**config.mk**
```make
export PLATFORM = asap7
export DESIGN_NAME = instr_fetch_unit
export DESIGN_NICKNAME = d
export VERILOG_FILES = /design/src/rtl/instr_fetch_unit.sv
export SDC_FILE = /design/constraint.sdc
export NUM_CORES = 1
export LEC_CHECK = 0
export ABC_AREA = 1
export BUFFER_PORTS_ARGS = -buffer_cell BUFx2_ASAP7_75t_R
export CAP_MARGIN = 20
export CELL_PAD_IN_SITES_DETAIL_PLACEMENT = 0
export CELL_PAD_IN_SITES_GLOBAL_PLACEMENT = 1
export CORE_ASPECT_RATIO = 0.75
export CORE_MARGIN = 1
export CORE_UTILIZATION = 35
export CORNER = WC
export CTS_BUF_LIST = BUFx8_ASAP7_75t_R
export CTS_CLUSTER_SIZE = 16
export DETAILED_ROUTE_END_ITERATION = 16
export GPL_TIMING_DRIVEN = 1
export MAX_ROUTING_LAYER = M5
export PLACE_DENSITY_LB_ADDON = 0.1
export SYNTH_ARGS = -nofsm -noshare
export SYNTH_HDL_FRONTEND = slang
export SYNTH_SLANG_ARGS = --single-unit
```
**constraint.sdc**
```tcl
# times in ps, capacitances in fF
create_clock -name clk -period 1453 [get_ports clk]
set_input_delay 217.95 -clock clk [delete_from_list [all_inputs] [get_ports clk]]
set_output_delay 217.95 -clock clk [all_outputs]
set_load 10 [all_outputs]
```
**src/rtl/instr_fetch_unit.sv**
```systemverilog
// -----------------------------------------------------------------------------
// instr_fetch_unit
//   Front-end fetch stage. Holds the PC and issues sequential word reads on
//   port A of the instruction SRAM. It absorbs the one-cycle SRAM read latency
//   and back-pressure from decode in a small response buffer, and presents
//   {pc, instr} to decode over a valid/ready handshake. A redirect from execute
//   (branch/jump/trap) flushes everything and restarts fetch at a new PC.
//
// Parameters
//   INSTR_ADDR_WIDTH  SRAM word-address width
//   BOOT_ADDR         byte PC loaded at reset (bits [1:0] ignored)
//   FIFO_DEPTH        response buffer entries (>= 2 for full throughput)
//
// Ports
//   clk             in   clock, rising edge
//   rst             in   asynchronous active-high reset
//   mem_addr        out  SRAM word address, always pc_q[INSTR_ADDR_WIDTH+1:2]
//   mem_req         out  a read is issued this cycle
//   mem_rdata       in   SRAM read data, valid the cycle after the issue
//   redirect_valid  in   restart fetch at redirect_pc
//   redirect_pc     in   new byte PC (bits [1:0] forced to 0)
//   fetch_valid     out  fetch_pc/fetch_instr valid
//   fetch_ready     in   decode accepts when fetch_valid && fetch_ready
//   fetch_instr     out  instruction word at the buffer head
//   fetch_pc        out  byte address of fetch_instr
// -----------------------------------------------------------------------------
module instr_fetch_unit #(
  parameter int unsigned INSTR_ADDR_WIDTH = 12,
  parameter logic [31:0] BOOT_ADDR        = 32'h0,
  parameter int unsigned FIFO_DEPTH       = 2
) (
  input  logic                        clk,
  input  logic                        rst,
  output logic [INSTR_ADDR_WIDTH-1:0] mem_addr,
  output logic                        mem_req,
  input  logic [31:0]                 mem_rdata,
  input  logic                        redirect_valid,
  input  logic [31:0]                 redirect_pc,
  output logic                        fetch_valid,
  input  logic                        fetch_ready,
  output logic [31:0]                 fetch_instr,
  output logic [31:0]                 fetch_pc
);

  localparam int unsigned PTR_W = (FIFO_DEPTH > 1) ? $clog2(FIFO_DEPTH) : 1;
  localparam int unsigned CNT_W = $clog2(FIFO_DEPTH + 1);
  localparam logic [CNT_W-1:0] DEPTH_C   = CNT_W'(FIFO_DEPTH);
  localparam logic [31:0]      BOOT_PC_C = BOOT_ADDR & ~32'h3;

  logic [31:0]      pc_q, pc_d;
  logic             inflight_q, inflight_d;
  logic [31:0]      inflight_pc_q, inflight_pc_d;
  logic [CNT_W-1:0] count_q, count_d;
  logic [PTR_W-1:0] rd_ptr_q, rd_ptr_d;
  logic [PTR_W-1:0] wr_ptr_q, wr_ptr_d;
  logic [31:0]      buf_pc_q    [FIFO_DEPTH];
  logic [31:0]      buf_instr_q [FIFO_DEPTH];

  logic             pop;
  logic             push;
  logic [CNT_W:0]   occupancy;

  function automatic logic [PTR_W-1:0] ptr_inc(input logic [PTR_W-1:0] p);
    if (p == PTR_W'(FIFO_DEPTH - 1)) begin
      return '0;
    end
    return p + 1'b1;
  endfunction

  // Buffer head drives decode directly from registers.
  assign fetch_valid = (count_q != '0);
  assign fetch_pc    = buf_pc_q[rd_ptr_q];
  assign fetch_instr = buf_instr_q[rd_ptr_q];

  assign mem_addr = pc_q[INSTR_ADDR_WIDTH+1:2];

  assign pop  = fetch_valid && fetch_ready;
  assign push = inflight_q;

  // Entries that will be held once everything already committed lands,
  // minus the one decode takes this cycle. A pop implies count_q >= 1,
  // so this never underflows.
  assign occupancy = {1'b0, count_q} + (CNT_W+1)'(inflight_q) - (CNT_W+1)'(pop);

  // Reset holds the request low so nothing looks issued while in reset.
  assign mem_req = !rst && !redirect_valid && (occupancy < {1'b0, DEPTH_C});

  always_comb begin
    pc_d          = pc_q;
    inflight_d    = 1'b0;
    inflight_pc_d = inflight_pc_q;
    count_d       = count_q;
    rd_ptr_d      = rd_ptr_q;
    wr_ptr_d      = wr_ptr_q;
    if (redirect_valid) begin
      // Flush: buffered entries and the in-flight response are dropped.
      pc_d     = redirect_pc & ~32'h3;
      count_d  = '0;
      rd_ptr_d = '0;
      wr_ptr_d = '0;
    end else begin
      if (mem_req) begin
        pc_d          = pc_q + 32'd4;
        inflight_d    = 1'b1;
        inflight_pc_d = pc_q;
      end
      if (push) begin
        wr_ptr_d = ptr_inc(wr_ptr_q);
      end
      if (pop) begin
        rd_ptr_d = ptr_inc(rd_ptr_q);
      end
      count_d = count_q + CNT_W'(push) - CNT_W'(pop);
    end
  end

  // ---- issue stage / buffer control registers ----
  always_ff @(posedge clk or posedge rst) begin
    if (rst) begin
      pc_q          <= BOOT_PC_C;
      inflight_q    <= 1'b0;
      inflight_pc_q <= '0;
      count_q       <= '0;
      rd_ptr_q      <= '0;
      wr_ptr_q      <= '0;
    end else begin
      pc_q          <= pc_d;
      inflight_q    <= inflight_d;
      inflight_pc_q <= inflight_pc_d;
      count_q       <= count_d;
      rd_ptr_q      <= rd_ptr_d;
      wr_ptr_q      <= wr_ptr_d;
    end
  end

  // ---- response stage: capture SRAM data one cycle after issue ----
  // Entries are cleared on reset so the head reads as zero out of reset.
  always_ff @(posedge clk or posedge rst) begin
    if (rst) begin
      for (int i = 0; i < FIFO_DEPTH; i++) begin
        buf_pc_q[i]    <= '0;
        buf_instr_q[i] <= '0;
      end
    end else if (push && !redirect_valid) begin
      buf_pc_q[wr_ptr_q]    <= inflight_pc_q;
      buf_instr_q[wr_ptr_q] <= mem_rdata;
    end
  end

`ifndef SYNTHESIS
  // Issue throttling keeps the buffer from ever overflowing.
  a_count_bound: assert property (@(posedge clk) disable iff (rst) count_q <= DEPTH_C);
`endif

endmodule

```
**asap7_excerpts/config.mk**
```make
# Excerpt of asap7/config.mk
# A value set with ?= is a default, which the design's own settings replace.
export DONT_USE_CELLS          = *x1p*_ASAP7* *xp*_ASAP7*
export DONT_USE_CELLS          += SDF* ICG*
export IO_PLACER_H             ?= M4
export IO_PLACER_V             ?= M5
export PLACE_DENSITY ?= 0.60
export MIN_ROUTING_LAYER       ?= M2
export MIN_CLK_ROUTING_LAYER   ?= M4
export MAX_ROUTING_LAYER       ?= M7
```
**asap7_excerpts/tech.lef**
```lef
# Excerpt of asap7/lef/asap7_tech_1x_201209.lef
LAYER M1
  TYPE ROUTING ;
  DIRECTION VERTICAL ;
  PITCH 0.036 ;
  WIDTH 0.018 ;
END M1
LAYER M2
  TYPE ROUTING ;
  DIRECTION HORIZONTAL ;
  WIDTH 0.018 ;
  PITCH 0.045 0.036 ;
END M2
LAYER M3
  TYPE ROUTING ;
  DIRECTION VERTICAL ;
  PITCH 0.036 ;
  WIDTH 0.018 ;
END M3
LAYER M4
  TYPE ROUTING ;
  DIRECTION HORIZONTAL ;
  PITCH 0.048 ;
  WIDTH 0.024 ;
END M4
LAYER M5
  TYPE ROUTING ;
  DIRECTION VERTICAL ;
  PITCH 0.048 ;
  WIDTH 0.024 ;
END M5
LAYER M6
  TYPE ROUTING ;
  DIRECTION HORIZONTAL ;
  PITCH 0.064 ;
  WIDTH 0.032 ;
END M6
LAYER M7
  TYPE ROUTING ;
  DIRECTION VERTICAL ;
  PITCH 0.064 ;
  WIDTH 0.032 ;
  TYPE ROUTING ;
  DIRECTION VERTICAL ;
END M7
# Excerpt of asap7/lef/asap7sc7p5t_28_R_1x_220121a.lef
SITE asap7sc7p5t
  CLASS CORE ;
  SIZE 0.054 BY 0.270 ;
END asap7sc7p5t
```
**asap7_excerpts/setRC.tcl**
```tcl
# Excerpt of asap7/setRC.tcl
# Resistance in kohm and capacitance in fF, per um of wire. Final timing uses extracted values instead.
set_layer_rc -layer M2 -resistance 4.62311E-02 -capacitance 1.84542E-01
set_layer_rc -layer M3 -resistance 3.63251E-02 -capacitance 1.53955E-01
set_layer_rc -layer M4 -resistance 2.03083E-02 -capacitance 1.89434E-01
set_layer_rc -layer M5 -resistance 1.93005E-02 -capacitance 1.71593E-01
set_layer_rc -layer M6 -resistance 1.18619E-02 -capacitance 1.76146E-01
set_layer_rc -layer M7 -resistance 1.25311E-02 -capacitance 1.47030E-01
set_wire_rc -signal -resistance 3.23151E-02 -capacitance 1.73323E-01
set_wire_rc -clock -resistance 5.13971E-02 -capacitance 1.44549E-01
```
**asap7_excerpts/cells.lib**
```liberty
/* Excerpt of the cell library that the flow read, with its values unchanged. Cells: for some kinds
   of gate, the type with the most instances after synthesis of the first run. Some cells of the
   worst setup path after synthesis of the first run are included. Some of that path's arcs have
   their delay table, in full. The other tables are samples, cut to their first index points. All
   files have the units and conditions of the first. Other cells, attributes and tables are omitted.
   */
/* asap7/lib/NLDM/asap7sc7p5t_AO_RVT_SS_nldm_211120.lib.gz */
library (asap7sc7p5t_AO_RVT_SS_nldm_211120) {
  delay_model : table_lookup;
  capacitive_load_unit (1,ff);
  leakage_power_unit : "1pW";
  time_unit : "1ps";
  voltage_unit : "1V";
  nom_temperature : 100;
  nom_voltage : 0.63;
  operating_conditions (PVT_0P63V_100C) {
    process : 1;
    temperature : 100;
    voltage : 0.63;
  }
  lu_table_template (delay_template_7x7_x1) {
    variable_1 : input_net_transition;
    variable_2 : total_output_net_capacitance;
  }
  cell (AO21x1_ASAP7_75t_R) {
    area : 0.08748;
    leakage_power () {
      value : 1595.57;
    }
    pin (Y) {
      direction : output;
      function : "(A1 * A2) + (B)";
    }
    pin (A1) {
      direction : input;
      capacitance : 0.514506;
    }
    pin (A2) {
      direction : input;
      capacitance : 0.528252;
    }
    pin (B) {
      direction : input;
      capacitance : 0.529141;
    }
  }
  cell (AOI21x1_ASAP7_75t_R) {
    area : 0.11664;
    pin (Y) {
      direction : output;
      function : "(!A1 * !B) + (!A2 * !B)";
      timing () {
        related_pin : "A1";
        timing_sense : negative_unate;
        timing_type : combinational;
        cell_rise (delay_template_7x7_x1) {
          index_1 ("5, 10, 20, 40, 80, 160, 320");
          index_2 ("0.36, 0.72, 1.44, 2.88, 5.76, 11.52, 23.04");
          values ( \
            "12.0445, 14.5027, 19.2358, 28.4941, 46.7844, 83.2488, 156.093", \
            "13.2334, 15.7095, 20.5111, 29.8034, 48.1686, 84.6802, 157.545", \
            "15.4834, 18.0804, 22.9073, 32.2839, 50.7573, 87.3244, 160.186", \
            "18.338, 21.5428, 27.2015, 37.0366, 55.6323, 92.2663, 165.26", \
            "22.2582, 26.2221, 33.3225, 45.2268, 65.6688, 102.351, 175.213", \
            "27.0795, 32.3916, 41.392, 56.5063, 81.243, 122.279, 195.439", \
            "33.5849, 40.2557, 51.9397, 71.538, 102.862, 152.812, 235.795" \
          );
        }
      }
    }
    pin (A1) {
      direction : input;
      capacitance : 1.02945;
    }
    pin (A2) {
      direction : input;
      capacitance : 0.885352;
    }
    pin (B) {
      direction : input;
      capacitance : 1.06635;
    }
  }
}
/* asap7/lib/NLDM/asap7sc7p5t_INVBUF_RVT_SS_nldm_220122.lib.gz */
library (asap7sc7p5t_INVBUF_RVT_SS_nldm_211120) {
  lu_table_template (delay_template_7x7_x1) {
    variable_1 : input_net_transition;
    variable_2 : total_output_net_capacitance;
  }
  cell (INVx2_ASAP7_75t_R) {
    area : 0.05832;
    pin (Y) {
      direction : output;
      function : "!A";
      timing () {
        related_pin : "A";
        timing_sense : negative_unate;
        timing_type : combinational;
        cell_rise (delay_template_7x7_x1) {
          index_1 ("5, 10, 20, 40, 80, 160, 320");
          index_2 ("1.44, 2.88, 5.76, 11.52, 23.04, 46.08, 92.16");
          values ( \
            "9.24584, 13.9292, 23.2217, 41.7422, 78.5059, 152.194, 299.513", \
            "10.9434, 15.7006, 24.985, 43.476, 80.2601, 153.899, 301.223", \
            "14.43, 19.3887, 28.6687, 47.0249, 83.9176, 157.628, 304.745", \
            "19.1038, 26.0429, 36.1645, 54.5015, 91.3986, 164.954, 312.827", \
            "25.2373, 34.8508, 49.1032, 69.9361, 106.631, 179.957, 326.987", \
            "33.0349, 46.119, 65.9546, 95.3076, 137.415, 210.504, 357.275", \
            "42.7588, 60.8245, 88.3944, 128.872, 187.182, 271.311, 419" \
          );
        }
      }
    }
    pin (A) {
      direction : input;
      capacitance : 1.10936;
    }
  }
}
/* asap7/lib/NLDM/asap7sc7p5t_SEQ_RVT_SS_nldm_220123.lib */
library (asap7sc7p5t_SEQ_RVT_SS_nldm_220123) {
  power_lut_template (passive_power_template_7x1) {
    variable_1 : input_transition_time;
  }
  cell (DFFASRHQNx1_ASAP7_75t_R) {
    area : 0.37908;
    leakage_power () {
      value : 4004.39;
    }
    pin (QN) {
      direction : output;
      function : "IQN";
    }
    pin (CLK) {
      direction : input;
      capacitance : 0.433982;
      internal_power () {
        when : "(!D * !RESETN * !SETN * !QN)";
        rise_power (passive_power_template_7x1) {
          index_1 ("5, 10");
          values ( \
            "0.212268, 0.210696" \
          );
        }
      }
    }
    pin (D) {
      direction : input;
      capacitance : 0.527811;
    }
    pin (RESETN) {
      direction : input;
      capacitance : 0.704025;
    }
    pin (SETN) {
      direction : input;
      capacitance : 1.02641;
    }
    ff (IQN,IQNN) {
      clear : "!SETN";
      clocked_on : "CLK";
      next_state : "!D";
      preset : "!RESETN";
    }
  }
}
/* asap7/lib/NLDM/asap7sc7p5t_SIMPLE_RVT_SS_nldm_211120.lib.gz */
library (asap7sc7p5t_SIMPLE_RVT_SS_nldm_211120) {
  lu_table_template (delay_template_7x7_x1) {
    variable_1 : input_net_transition;
    variable_2 : total_output_net_capacitance;
  }
  cell (AND2x2_ASAP7_75t_R) {
    area : 0.08748;
    leakage_power () {
      value : 2258.46;
    }
    pin (Y) {
      direction : output;
      function : "(A * B)";
    }
    pin (A) {
      direction : input;
      capacitance : 0.447496;
    }
    pin (B) {
      direction : input;
      capacitance : 0.490388;
    }
  }
  cell (NAND2x1_ASAP7_75t_R) {
    area : 0.08748;
    leakage_power () {
      value : 1019.9;
    }
    pin (Y) {
      direction : output;
      function : "(!A) + (!B)";
      timing () {
        related_pin : "B";
        timing_sense : negative_unate;
        timing_type : combinational;
        cell_fall (delay_template_7x7_x1) {
          index_1 ("5, 10, 20, 40, 80, 160, 320");
          index_2 ("0.72, 1.44, 2.88, 5.76, 11.52, 23.04, 46.08");
          values ( \
            "9.04854, 12.295, 18.7377, 31.3295, 56.5121, 106.926, 207.685", \
            "10.6959, 13.9157, 20.2713, 32.9274, 58.1465, 108.504, 209.284", \
            "13.6523, 17.3212, 23.6727, 36.3268, 61.5266, 111.892, 212.49", \
            "17.6222, 22.6604, 30.5918, 43.5317, 68.4885, 118.522, 219.377", \
            "22.5577, 29.4689, 40.4363, 56.6554, 82.4762, 132.469, 232.882", \
            "28.3729, 38.0318, 53.0942, 75.6394, 108.877, 159.779, 261.03", \
            "34.65, 47.8183, 68.7592, 99.8869, 144.873, 213.552, 318.866" \
          );
        }
      }
    }
    pin (A) {
      direction : input;
      capacitance : 0.924899;
    }
    pin (B) {
      direction : input;
      capacitance : 0.924444;
    }
  }
  cell (NOR2x1_ASAP7_75t_R) {
    area : 0.08748;
    leakage_power () {
      value : 1352.53;
    }
    pin (Y) {
      direction : output;
      function : "(!A * !B)";
    }
    pin (A) {
      direction : input;
      capacitance : 0.940205;
    }
    pin (B) {
      direction : input;
      capacitance : 0.955654;
    }
  }
}
```
== Use of the excerpt's cells after synthesis of the first run ==
{| class="wikitable"
|+ Instances and area
! cell type !! number !! area (um^2)
|-
| DFFASRHQNx1 || 189 || 71.646
|-
| NOR2x1 || 139 || 12.160
|-
| NAND2x1 || 122 || 10.673
|-
| AO21x1 || 94 || 8.223
|-
| AOI21x1 || 89 || 10.381
|-
| AND2x2 || 87 || 7.611
|-
| INVx2 || 5 || 0.292
|-
| types not in the excerpt (21) || 298 || 28.358
|-
| total || 1023 || 149.343
|}

== Worst setup path after synthesis of the first run, arc by arc ==
Ideal clock, no wire load.

* Kind: input-to-output
* Input arrival: 218.0 ps

{| class="wikitable"
|+ Arc by arc
! cell type !! pins !! transitions !! input slew (ps) !! fanout !! output load (fF) !! cell delay (ps)
|-
| INVx2 || A->Y || fall->rise || 0.0 || 2 || 1.47 || 7.6
|-
| NAND2x1 || B->Y || rise->fall || 12.2 || 2 || 1.92 || 16.8
|-
| AOI21x1 || A1->Y || fall->rise || 24.0 || 5 || 4.16 || 41.5
|-
| NOR3x1 || A->Y || rise->fall || 74.8 || 3 || 2.13 || 41.5
|-
| BUFx6f || A->Y || fall->fall || 40.7 || 10 || 8.76 || 42.2
|-
| BUFx6f || A->Y || fall->fall || 22.4 || 11 || 17.19 || 43.6
|}

* Arrival: 411.2 ps
* Required time: 1235.0 ps
* Path slack: 823.9 ps

==> flow_summary.yaml, run 1 <==
outcome:
  run_status: "finished clean"
worst_setup_path:
  critPathLaunchType: "flip-flop"
  crit_path_frequent_cell: "BUFx2"
  cp_slowest_cell: "DFFASRHQNx1"
  reg2reg_depth: 8
  cp.arrival_ps: 680
  critPathMaxStageDelay_ps: 161
  r2r_end: "pc_q[7]$_DFFE_PP0P_"
  crit_required_ps: 1235
  r2r_slack_ps: 832
  endpoint_kind: "output port"
  critPathMaxFanout: 40
  crit_chain: "INVx4, BUFx2, AOI21x1, BUFx2"
  r2r_start: "count_q[0]$_DFF_PP0_"
  path_class: "flip-flop to output port"
placed_design:
  place_worst_setup_slack_ps: 650
  gp_congestion: 0.601
  place_hpwl_um: 2160
  port_buffers: 141
power_and_ir_drop:
  sw_frac_of_total: 0.394
  pwr-share-clk: 0.201
  p_sw_mw: 0.157
  power_density_nw_per_um2: 2330
  p_int_mw: 0.240
  combPwrFrac: 0.385
  peakVddDrop_uv: 675
  seqPwrFrac: 0.413
  p_leak_nw: 1440
logic_synthesis:
  seq_area_frac_synth: 0.480
  synth_area_sq_um: 149
  yosys-top-cells-area: "DFFASRHQNx1 (48%), NOR2x1 (8.1%), NAND2x1 (7.1%)"
  synth_cell_types: 28
  synthCells: 1023
  ys_seq_elements: 189
  netlist.area_leader.share: 0.480
  synth.largest_area_cell: "DFFASRHQNx1"
  synth_area_per_cell_sq_um: 0.146
  yosys_warnings: 1
clock_tree:
  cts_sinks: 189
  ctsRootBufferMaster: "BUFx8"
  clkTransAtPathRegs_ps: 30
  insertion_delay_ps: 97
  cts.repair.resized: 0
  cts_buffer_depth: 2
  cts_buffers: 17
  ctsHoldBuffers: 0
  cts.htree.levels: 4
  cts_tree: "built"
  postCtsSetupRepairBufs: 0
min_path:
  min-delay-start: "inflight_pc_q[23]$_DFFE_PP0P_"
  hp-class: "flip-flop to flip-flop"
  holdPathEnd: "buf_pc_q[55]$_DFFE_PP0P_"
  min_path_cells: 2
cells_and_area:
  fin_nets: 1382
  syn_to_final_growth_pct: 14.7
  final_layout_size_suffix_gt1_frac: 0.287
  diodes: 0
floorplan:
  rows: 65
  start_util: 0.357
  die_x_um: 25.9
  core_sq_um: 418
  die_area_sq_um: 514
  die_y_um: 19.9
  io_pins: 146
global_routing:
  track_usage: 0.0993
  grt_util_m3: 0.144
  grt_first_pass_wirelength_um: 4910
  grtUsagem4: 0.0232
  grt_max_degree: 84
  grt-busiest-layer: "M2"
  overflow: 0
  grtUsagem2: 0.189
  first_global_vias: 8964
route:
  wire_per_inst_um: 2.15
  routed_wl_um: 3140
  vias: 9486
  viasPerCell: 6.51
  drt_iter0_drc: 116
  drc: 0
  drtAntennaViolNets: 0
  drt_pass1_iterations: 4
timing:
  hold_violations: 0
  timing.setup.tns_ps: 0
  period_needed_ps: 898
  relSlewSlack: 0.0552
  fmaxAchievable_mhz: 1110
  slew_violations: 0
  setup_viol: 0
  finalWorstSetupSlack_ps: 555
  tightestPinTransition_ps: 302
  rsz0062_at_grt: "false"
  period_share: 0.618
  skew_ps: 6.68
run:
  max_cap_viol_count: 0
[kinds of logic (layout without fill, tap and decap cells)]
| family | count (synthesis) | count (layout) | share of synthesized area |
|---|---|---|---|
| and+or+nand+nor | 380 | 380 | 0.239 |
| AOI/OAI and AO/OA | 289 | 289 | 0.201 |
| DFF | 189 | 189 | 0.480 |
| buffers and inverters | 148 | 263 | 0.0629 |
| xor gates and xnor gates | 15 | 15 | 0.0161 |
| other | 2 | 191 | 0.000586 |
[worst max-delay path: cells and delay by family (launching register included)]
family                 cells  cell delay [ps]
DFF                        1              161
buffers and inverters      3              358
AOI/OAI and AO/OA          1               47
[synth_stat cells, drive strengths merged]
master	number
TIELO	1
AO21	95
NOR3	2
AND2	87
BUF	71
AOI22	3
NAND2	133
NOR2	142
DFFASRHQN	189
OR3	1
TIEHI	1
AND4	1
OA21	66
AND3	3
OR2	1
AOI21	89
XOR2	15
OAI21	36
INV	77
NAND3	10
[per-layer routing]
metal / wire length, um / up-vias
M1: - / 3625
M2: 1450 / 5432
M3: 1440 / 313
M4: 143 / 116
M5: 107 / 0
M6: 0 / 0
M7: 0 / -
[per-stage QoR]
step / std cells / area, sq um / util / hold WS (ps) / power [mW]
finish: 1457 / 171 / 0.410 / 106 / 0.399
CTS: 1457 / 171 / 0.410 / 108 / 0.403
detailed placement: 1425 / 167 / 0.400 / 108 / 0.322
global route: 1457 / 171 / 0.410 / 109 / 0.414
global placement: 1425 / 167 / 0.400 / 107 / 0.322
floorplan: 1212 / 158 / - / 105 / 0.299
[layout by cell type, fill, tap and decap left out]
| master | count |
|---|---|
| AOI22x1 | 3 |
| DFFASRHQNx1 | 189 |
| NOR3x1 | 2 |
| INVx4 | 7 |
| BUFx6f | 2 |
| OR2x2 | 1 |
| AO21x2 | 1 |
| OR3x1 | 1 |
| NOR2x2 | 3 |
| NAND2x2 | 11 |
| AND4x1 | 1 |
| AND3x1 | 3 |
| AOI21x1 | 89 |
| AND2x2 | 87 |
| OA21x2 | 66 |
| TIELOx1 | 2 |
| INVx3 | 2 |
| NOR2x1 | 139 |
| BUFx2 | 148 |
| AO21x1 | 94 |
| TIEHIx1 | 189 |
| NAND3x2 | 6 |
| OAI21x1 | 36 |
| BUFx8 | 19 |
| BUFx3 | 3 |
| INVx2 | 9 |
| NAND2x1 | 122 |
| NAND3x1 | 4 |
| XOR2x2 | 15 |
| INVx1 | 72 |
| BUFx5 | 1 |
[worst max-delay path by stage]
| stage | startpoint | endpoint | slack (ps) |
|---|---|---|---|
| floorplan | rst | buf_instr_q[0]$_DFFE_PP0P_ | 324 |
| global placement | redirect_valid | pc_q[7]$_DFFE_PP0P_ | 650 |
| detailed placement | rd_ptr_q$_DFFE_PP0P_ | fetch_instr[21] | 650 |
| CTS | rd_ptr_q$_DFFE_PP0P_ | fetch_instr[21] | 539 |
| global route | rd_ptr_q$_DFFE_PP0P_ | fetch_instr[21] | 517 |
| finish | rd_ptr_q$_DFFE_PP0P_ | fetch_instr[22] | 555 |
[sequential cells by signal (all words and copies together), names as in the netlist]
| name | cells |
|---|---|
| buf_pc_q | 60 |
| inflight_q | 1 |
| buf_instr_q | 64 |
| count_q | 2 |
| wr_ptr_q | 1 |
| rd_ptr_q | 1 |
| inflight_pc_q | 30 |
| pc_q | 30 |
[area by class of cell]
| class | instances | area, sq um |
|---|---|---|
| well taps | 130 | 3.79 |
| clock inverters | 13 | 0.904 |
| multi-input cells | 684 | 68.2 |
| tie cells | 191 | 8.35 |
| flip-flops and latches | 189 | 71.6 |
| repair buffers | 154 | 11.5 |
| inverters | 77 | 3.53 |
| fillers | 2230 | 247 |
| clock buffers | 19 | 3.32 |
[power by group through the flow]
stage / Clock (mW) / Combinational [mW] / Sequential [mW]
global route: 0.0865 / 0.161 / 0.167
detailed placement: 0 / 0.155 / 0.167
global placement: 0 / 0.155 / 0.167
floorplan: 0 / 0.134 / 0.166
CTS: 0.0825 / 0.155 / 0.165
finish: 0.0803 / 0.154 / 0.165
Power figures use the tool's default switching activity.
==> run 2: changes to the inputs <==
==> constraint.sdc (replaced) <==
# times in ps, capacitances in fF
create_clock -name clk -period 811 [get_ports clk]
set_input_delay 121.65 -clock clk [delete_from_list [all_inputs] [get_ports clk]]
set_output_delay 121.65 -clock clk [all_outputs]
set_load 10 [all_outputs]
==> flow_summary.yaml, run 2 (same netlist as run 1, synthesis figures left out) <==
timing:
  hold_violations: 0
  rsz0062_at_grt: "false"
  setup_viol: 0
  timing.setup.tns_ps: 0
  relSlewSlack: 0.186
  fmaxAchievable_mhz: 1610
  tightestPinTransition_ps: 260
  period_needed_ps: 620
  skew_ps: 7.87
  slew_violations: 0
  period_share: 0.764
power_and_ir_drop:
  p_int_mw: 0.427
  sw_frac_of_total: 0.402
  p_sw_mw: 0.288
  combPwrFrac: 0.384
  seqPwrFrac: 0.411
  p_leak_nw: 1450
  pwr-share-clk: 0.205
  peakVddDrop_uv: 1240
  power_density_nw_per_um2: 4160
route:
  drt-m2-wl_um: 1440
  vias: 9466
  drt_iter0_drc: 167
  drc: 0
  wire_per_inst_um: 2.14
  dr_wl_m4_um: 135
  viasPerCell: 6.50
  drt_pass1_iterations: 3
  drtAntennaViolNets: 0
  routed_wl_um: 3130
  dr_wl_m3_um: 1450
placed_design:
  port_buffers: 141
  place_hpwl_um: 2120
  place_area_sq_um: 167
  gp_congestion: 0.598
worst_setup_path:
  path_class: "flip-flop to output port"
  cp_slowest_cell: "DFFASRHQNx1"
  cp.arrival_ps: 498
  cp_top_family: "simple AND/OR/NAND/NOR gates"
  critPathLaunchType: "flip-flop"
  cp_num_buf_inv: 1
  critPathMaxStageDelay_ps: 117
  crit_required_ps: 689
  cp-startpoint: "count_q[0]$_DFF_PP0_"
  endpoint_kind: "output port"
  r2r_start: "count_q[0]$_DFF_PP0_"
  crit_chain: "NAND3x1, AOI21x1, NOR3x1, BUFx2"
  critPathMaxFanout: 9
cells_and_area:
  syn_to_final_growth_pct: 15.4
  biggestRegsByFlops: "buf_instr_q: 64 flops, buf_pc_q: 60 flops"
  layout_common_cells: "DFFASRHQNx1 (189), TIEHIx1 (189), BUFx2 (143), NOR2x1 (139), NAND2x1 (122)"
  final_layout_size_suffix_gt1_frac: 0.289
  final_cell_area_sq_um: 172
  largest-register: "buf_instr_q"
  diodes: 0
  largest_reg_flops: 64
  fin_nets: 1382
clock_tree:
  cts_sinks: 189
  cts_buffer_depth: 2
  cts.repair.resized: 0
  postCtsSetupRepairBufs: 0
  cts.htree.levels: 4
  cts_tree: "built"
  ctsHoldBuffers: 0
  cts_buffers: 17
  insertion_delay_ps: 97
  clkTransAtPathRegs_ps: 31
  ctsRootBufferMaster: "BUFx8"
floorplan:
  io_pins: 146
  die_x_um: 25.9
  start_util: 0.357
  die_area_sq_um: 514
  rows: 65
  die_y_um: 19.9
  core_sq_um: 418
global_routing:
  first_global_vias: 8957
  overflow: 0
  grt_max_degree: 99
  grt_first_pass_wirelength_um: 4890
  track_usage: 0.0986
outcome:
  run_status: "finished clean"
min_path:
  hp-class: "input pin to flip-flop"
  min-delay-start: "redirect_pc[7]"
run:
  max_cap_viol_count: 0
## run 2: metal layers
metal	share of wire	vias to the layer above	global-route usage
M3	0.46	342	0.142
M6	0	0	-
M7	0	-	-
M2	0.46	5383	0.192
M4	0.043	116	0.0193
M5	0.034	0	0.0181
M1	-	3625	-
## run 2: per-stage QoR
| step | power [mW] | setup WS, ps | std cells | hold WS, ps | utilization |
|---|---|---|---|---|---|
| detailed placement | 0.576 | 218 | 1425 | 108 | 0.400 |
| global placement | 0.575 | 221 | 1425 | 107 | 0.400 |
| global route | 0.744 | 164 | 1457 | 41.6 | 0.412 |
| CTS | 0.724 | 180 | 1457 | 44.0 | 0.412 |
| finish | 0.716 | 191 | 1457 | 50.2 | 0.412 |
| floorplan | 0.534 | 248 | 1212 | 105 | - |
## run 2: layout make-up
cell class / instances / area, sq um
inverter: 77 / 3.56
timing repair buffer: 154 / 11.7
tap: 130 / 3.79
clock buffer: 17 / 2.97
sequential: 189 / 71.6
multi-input combinational: 684 / 68.2
clock inverter: 15 / 2.00
fill: 2196 / 246
tie: 191 / 8.35
## run 2: power by group through the flow
stage | sequential [mW] | clock (mW) | combinational (mW)
6_report | 0.294 | 0.147 | 0.275
5_1_grt | 0.298 | 0.158 | 0.288
4_1_cts | 0.295 | 0.151 | 0.278
3_5_place_dp | 0.299 | 0 | 0.277
3_3_place_gp | 0.299 | 0 | 0.277
2_1_floorplan | 0.295 | 0 | 0.239
## run 2: final timing paths
| check | to | slack, ps | cells past startpoint |
|---|---|---|---|
| setup reg to reg | inflight_pc_q[26]$_DFFE_PP0P_ | 262 | 6 |
| min in group asynchronous | pc_q[11]$_DFFE_PP0P_ | 88 | 2 |
| hold / removal | pc_q[7]$_DFFE_PP0P_ | 50 | 3 |
| max in group asynchronous | buf_pc_q[63]$_DFFE_PP0P_ | 497 | 3 |
| hold reg to reg | buf_pc_q[31]$_DFFE_PP0P_ | 107 | 2 |
| setup / recovery | mem_req | 191 | 4 |
## run 2: tightest hold or removal path: cells and delay by family
| kind | cells | cell delay, ps |
|---|---|---|
| buf+inv | 1 | 25 |
| compound gates | 1 | 14 |
| simple gates | 1 | 12 |
==> run 3: changes to the inputs <==
--- a/config.mk
+++ b/config.mk
@@ -5,7 +5,7 @@
 export SDC_FILE = /design/constraint.sdc
 export NUM_CORES = 1
 export LEC_CHECK = 0
-export ABC_AREA = 1
+export ABC_AREA = 0
 export BUFFER_PORTS_ARGS = -buffer_cell BUFx2_ASAP7_75t_R
 export CAP_MARGIN = 20
 export CELL_PAD_IN_SITES_DETAIL_PLACEMENT = 0
==> constraint.sdc (replaced) <==
# times in ps, capacitances in fF
create_clock -name clk -period 540 [get_ports clk]
set_input_delay 81 -clock clk [delete_from_list [all_inputs] [get_ports clk]]
set_output_delay 81 -clock clk [all_outputs]
set_load 10 [all_outputs]
==> flow_summary.yaml, run 3 <==
placed_design:
  place_worst_setup_slack_ps: 47.6
  gp_congestion: 0.595
  place_area_sq_um: 160
  place_hpwl_um: 2120
  dp.cells: 1359
  port_buffers: 141
logic_synthesis:
  async_flop_share: 1.00
  synth_area_sq_um: 140
  synth.largest_area_cell: "DFFASRHQNx1"
  netlist.area_leader.share: 0.510
  synth_cell_types: 33
  seq_area_frac_synth: 0.510
  ys.flop_type: "DFFASRHQNx1"
  synthTopCellsByCount: "DFFASRHQNx1 (189), OA21x2 (175), NAND2x1 (141)"
  synth_area_per_cell_sq_um: 0.148
  yosys_warnings: 1
  yosys-top-cells-area: "DFFASRHQNx1 (51%), OA21x2 (13%), NAND2x1 (8.8%)"
  ys_seq_elements: 189
  synth_most_common_cell: "DFFASRHQNx1"
  synthCells: 950
power_and_ir_drop:
  peakVddDrop_uv: 2470
  power_density_nw_per_um2: 6430
  power_mw: 1.06
  p_leak_nw: 1470
worst_setup_path:
  critPathMaxStageDelay_ps: 109
  path_class: "flip-flop to output port"
  critPathMaxFanout: 40
  cp_num_buf_inv: 2
  crit_required_ps: 459
  cp_top_family: "buffers and inverters"
  cp_slowest_cell: "DFFASRHQNx1"
  cp.arrival_ps: 439
  reg2reg_depth: 5
  path_depth: 4
  r2r_end: "pc_q[22]$_DFFE_PP0P_"
  critPathLaunchType: "flip-flop"
  endpoint_kind: "output port"
  r2r_start: "pc_q[12]$_DFFE_PP0P_"
  crit_chain: "BUFx5, NAND2x1, OA21x2, BUFx2"
  r2r_slack_ps: 51
global_routing:
  grt_max_degree: 95
  grtUsagem2: 0.198
  grt_util_m3: 0.144
  grtUsagem4: 0.0265
  overflow: 0
  grt-busiest-layer: "M2"
  first_global_vias: 8595
  track_usage: 0.103
  grt_first_pass_wirelength_um: 4800
route:
  viasPerCell: 6.83
  drt_iter0_drc: 255
  wire_per_inst_um: 2.25
  routed_wl_um: 3140
  drtAntennaViolNets: 0
  vias: 9505
  drt_pass1_iterations: 5
  drc: 0
timing:
  rsz0062_at_grt: "true"
  slew_violations: 0
  tightestPinTransition_ps: 264
  finalWorstSetupSlack_ps: 19.7
  whs_ps: 15.1
  setup_viol: 0
  skew_ps: 7.68
  hold_violations: 0
  period_share: 0.963
  fmaxAchievable_mhz: 1920
  period_needed_ps: 520
  relSlewSlack: 0.176
floorplan:
  io_pins: 146
  start_util: 0.358
  core_sq_um: 392
  die_y_um: 19.3
  die_x_um: 25.1
  rows: 63
  die_area_sq_um: 486
cells_and_area:
  largest-register: "buf_instr_q"
  biggestRegsByFlops: "buf_instr_q: 64 flops, buf_pc_q: 60 flops"
  syn_to_final_growth_pct: 17.0
  final_cell_area_sq_um: 164
  fin_nets: 1321
  largest_reg_flops: 64
  diodes: 0
  layout_common_cells: "DFFASRHQNx1 (189), TIEHIx1 (189), OA21x2 (175), BUFx2 (146), NAND2x1 (141)"
  final_layout_size_suffix_gt1_frac: 0.374
  final_cells: 1392
clock_tree:
  insertion_delay_ps: 98
  cts_sinks: 189
  cts_buffers: 17
  ctsRootBufferMaster: "BUFx8"
  cts_buffer_depth: 2
  cts_tree: "built"
  clkTransAtPathRegs_ps: 29
  ctsHoldBuffers: 0
  cts.htree.levels: 4
run:
  max_cap_viol_count: 0
outcome:
  run_status: "finished clean"
min_path:
  holdPathEnd: "pc_q[15]$_DFFE_PP0P_"
  min-delay-start: "redirect_pc[15]"
  min_path_cells: 2
  hp-class: "input pin to flip-flop"
## run 3: cell count changes in the layout (fill, tap and decap cells not counted), sizes merged, moves of 34 or more
cell	change
NOR2	-128
OA21	+109
AO21	-80
AND2	-45
AOI21	-40
OAI21	-34
## run 3: where the power goes
part,total (mW),internal (mW),switching [mW],leakage [nW]
sequential,0.454,0.405,0.0485,485
combinational,0.382,0.153,0.229,905
clock,0.219,0.0977,0.122,77.4
## run 3: area by class of cell
cell class / instances / area [sq um]
Tap cell: 126 / 3.67
Clock inverter: 14 / 1.15
Multi-Input combinational cell: 589 / 59.0
Sequential cell: 189 / 71.6
Clock buffer: 18 / 3.15
Fill cell: 2129 / 228
Timing Repair Buffer: 168 / 12.9
Tie cell: 191 / 8.35
Inverter: 97 / 4.36
## run 3: worst max path at each step
stage                                 to  slack [ps]                 start
floorplan           pc_q[31]$_DFFE_PP0P_           5                   rst
global placement    pc_q[22]$_DFFE_PP0P_          48  pc_q[11]$_DFFE_PP0P_
detailed placement  pc_q[31]$_DFFE_PP0P_          48  inflight_q$_DFF_PP0_
CTS                              mem_req           9  count_q[1]$_DFF_PP0_
global route             fetch_instr[17]          -3  rd_ptr_q$_DFFE_PP0P_
finish                   fetch_instr[24]          20  rd_ptr_q$_DFFE_PP0P_
## run 3: metrics by stage
| step | utilization | setup TNS, ps |
|---|---|---|
| 4_1_cts | 0.418 | 0 |
| 3_5_place_dp | 0.407 | 0 |
| 2_1_floorplan | - | 0 |
| 6_report | 0.419 | 0 |
| 3_3_place_gp | 0.407 | 0 |
| 5_1_grt | 0.419 | -12.1 |
## run 3: worst reg2reg max path, delay by kind of cell (launching register included)
kind	cells	stage delay (ps)
and+or+nand+nor	5	366
DFF	1	95
## run 3: metal layers
metal | up-vias | part of all wire | routed length, um
M7 | - | 0 | 0
M6 | 0 | 0 | 0
M5 | 0 | 0.039 | 122
M4 | 123 | 0.062 | 194
M3 | 414 | 0.45 | 1420
M2 | 5430 | 0.45 | 1400
M1 | 3538 | - | -
## run 3: logic make-up (layout without fill, tap and decap cells)
| kind of cell | Yosys count | count (layout) | share of synthesized area |
|---|---|---|---|
| AO/OA/AOI/OAI | 281 | 281 | 0.220 |
| XOR/XNOR | 7 | 7 | 0.00800 |
| buffers and inverters | 170 | 297 | 0.0690 |
| flip-flops | 189 | 189 | 0.510 |
| other | 2 | 191 | 0.000623 |
| AND/OR/NAND/NOR | 301 | 301 | 0.192 |
## run 3: timing repair
action	CTS	global route
gates resized for setup	1	9
setup endpoints to repair	1	17
setup buffers	1	0
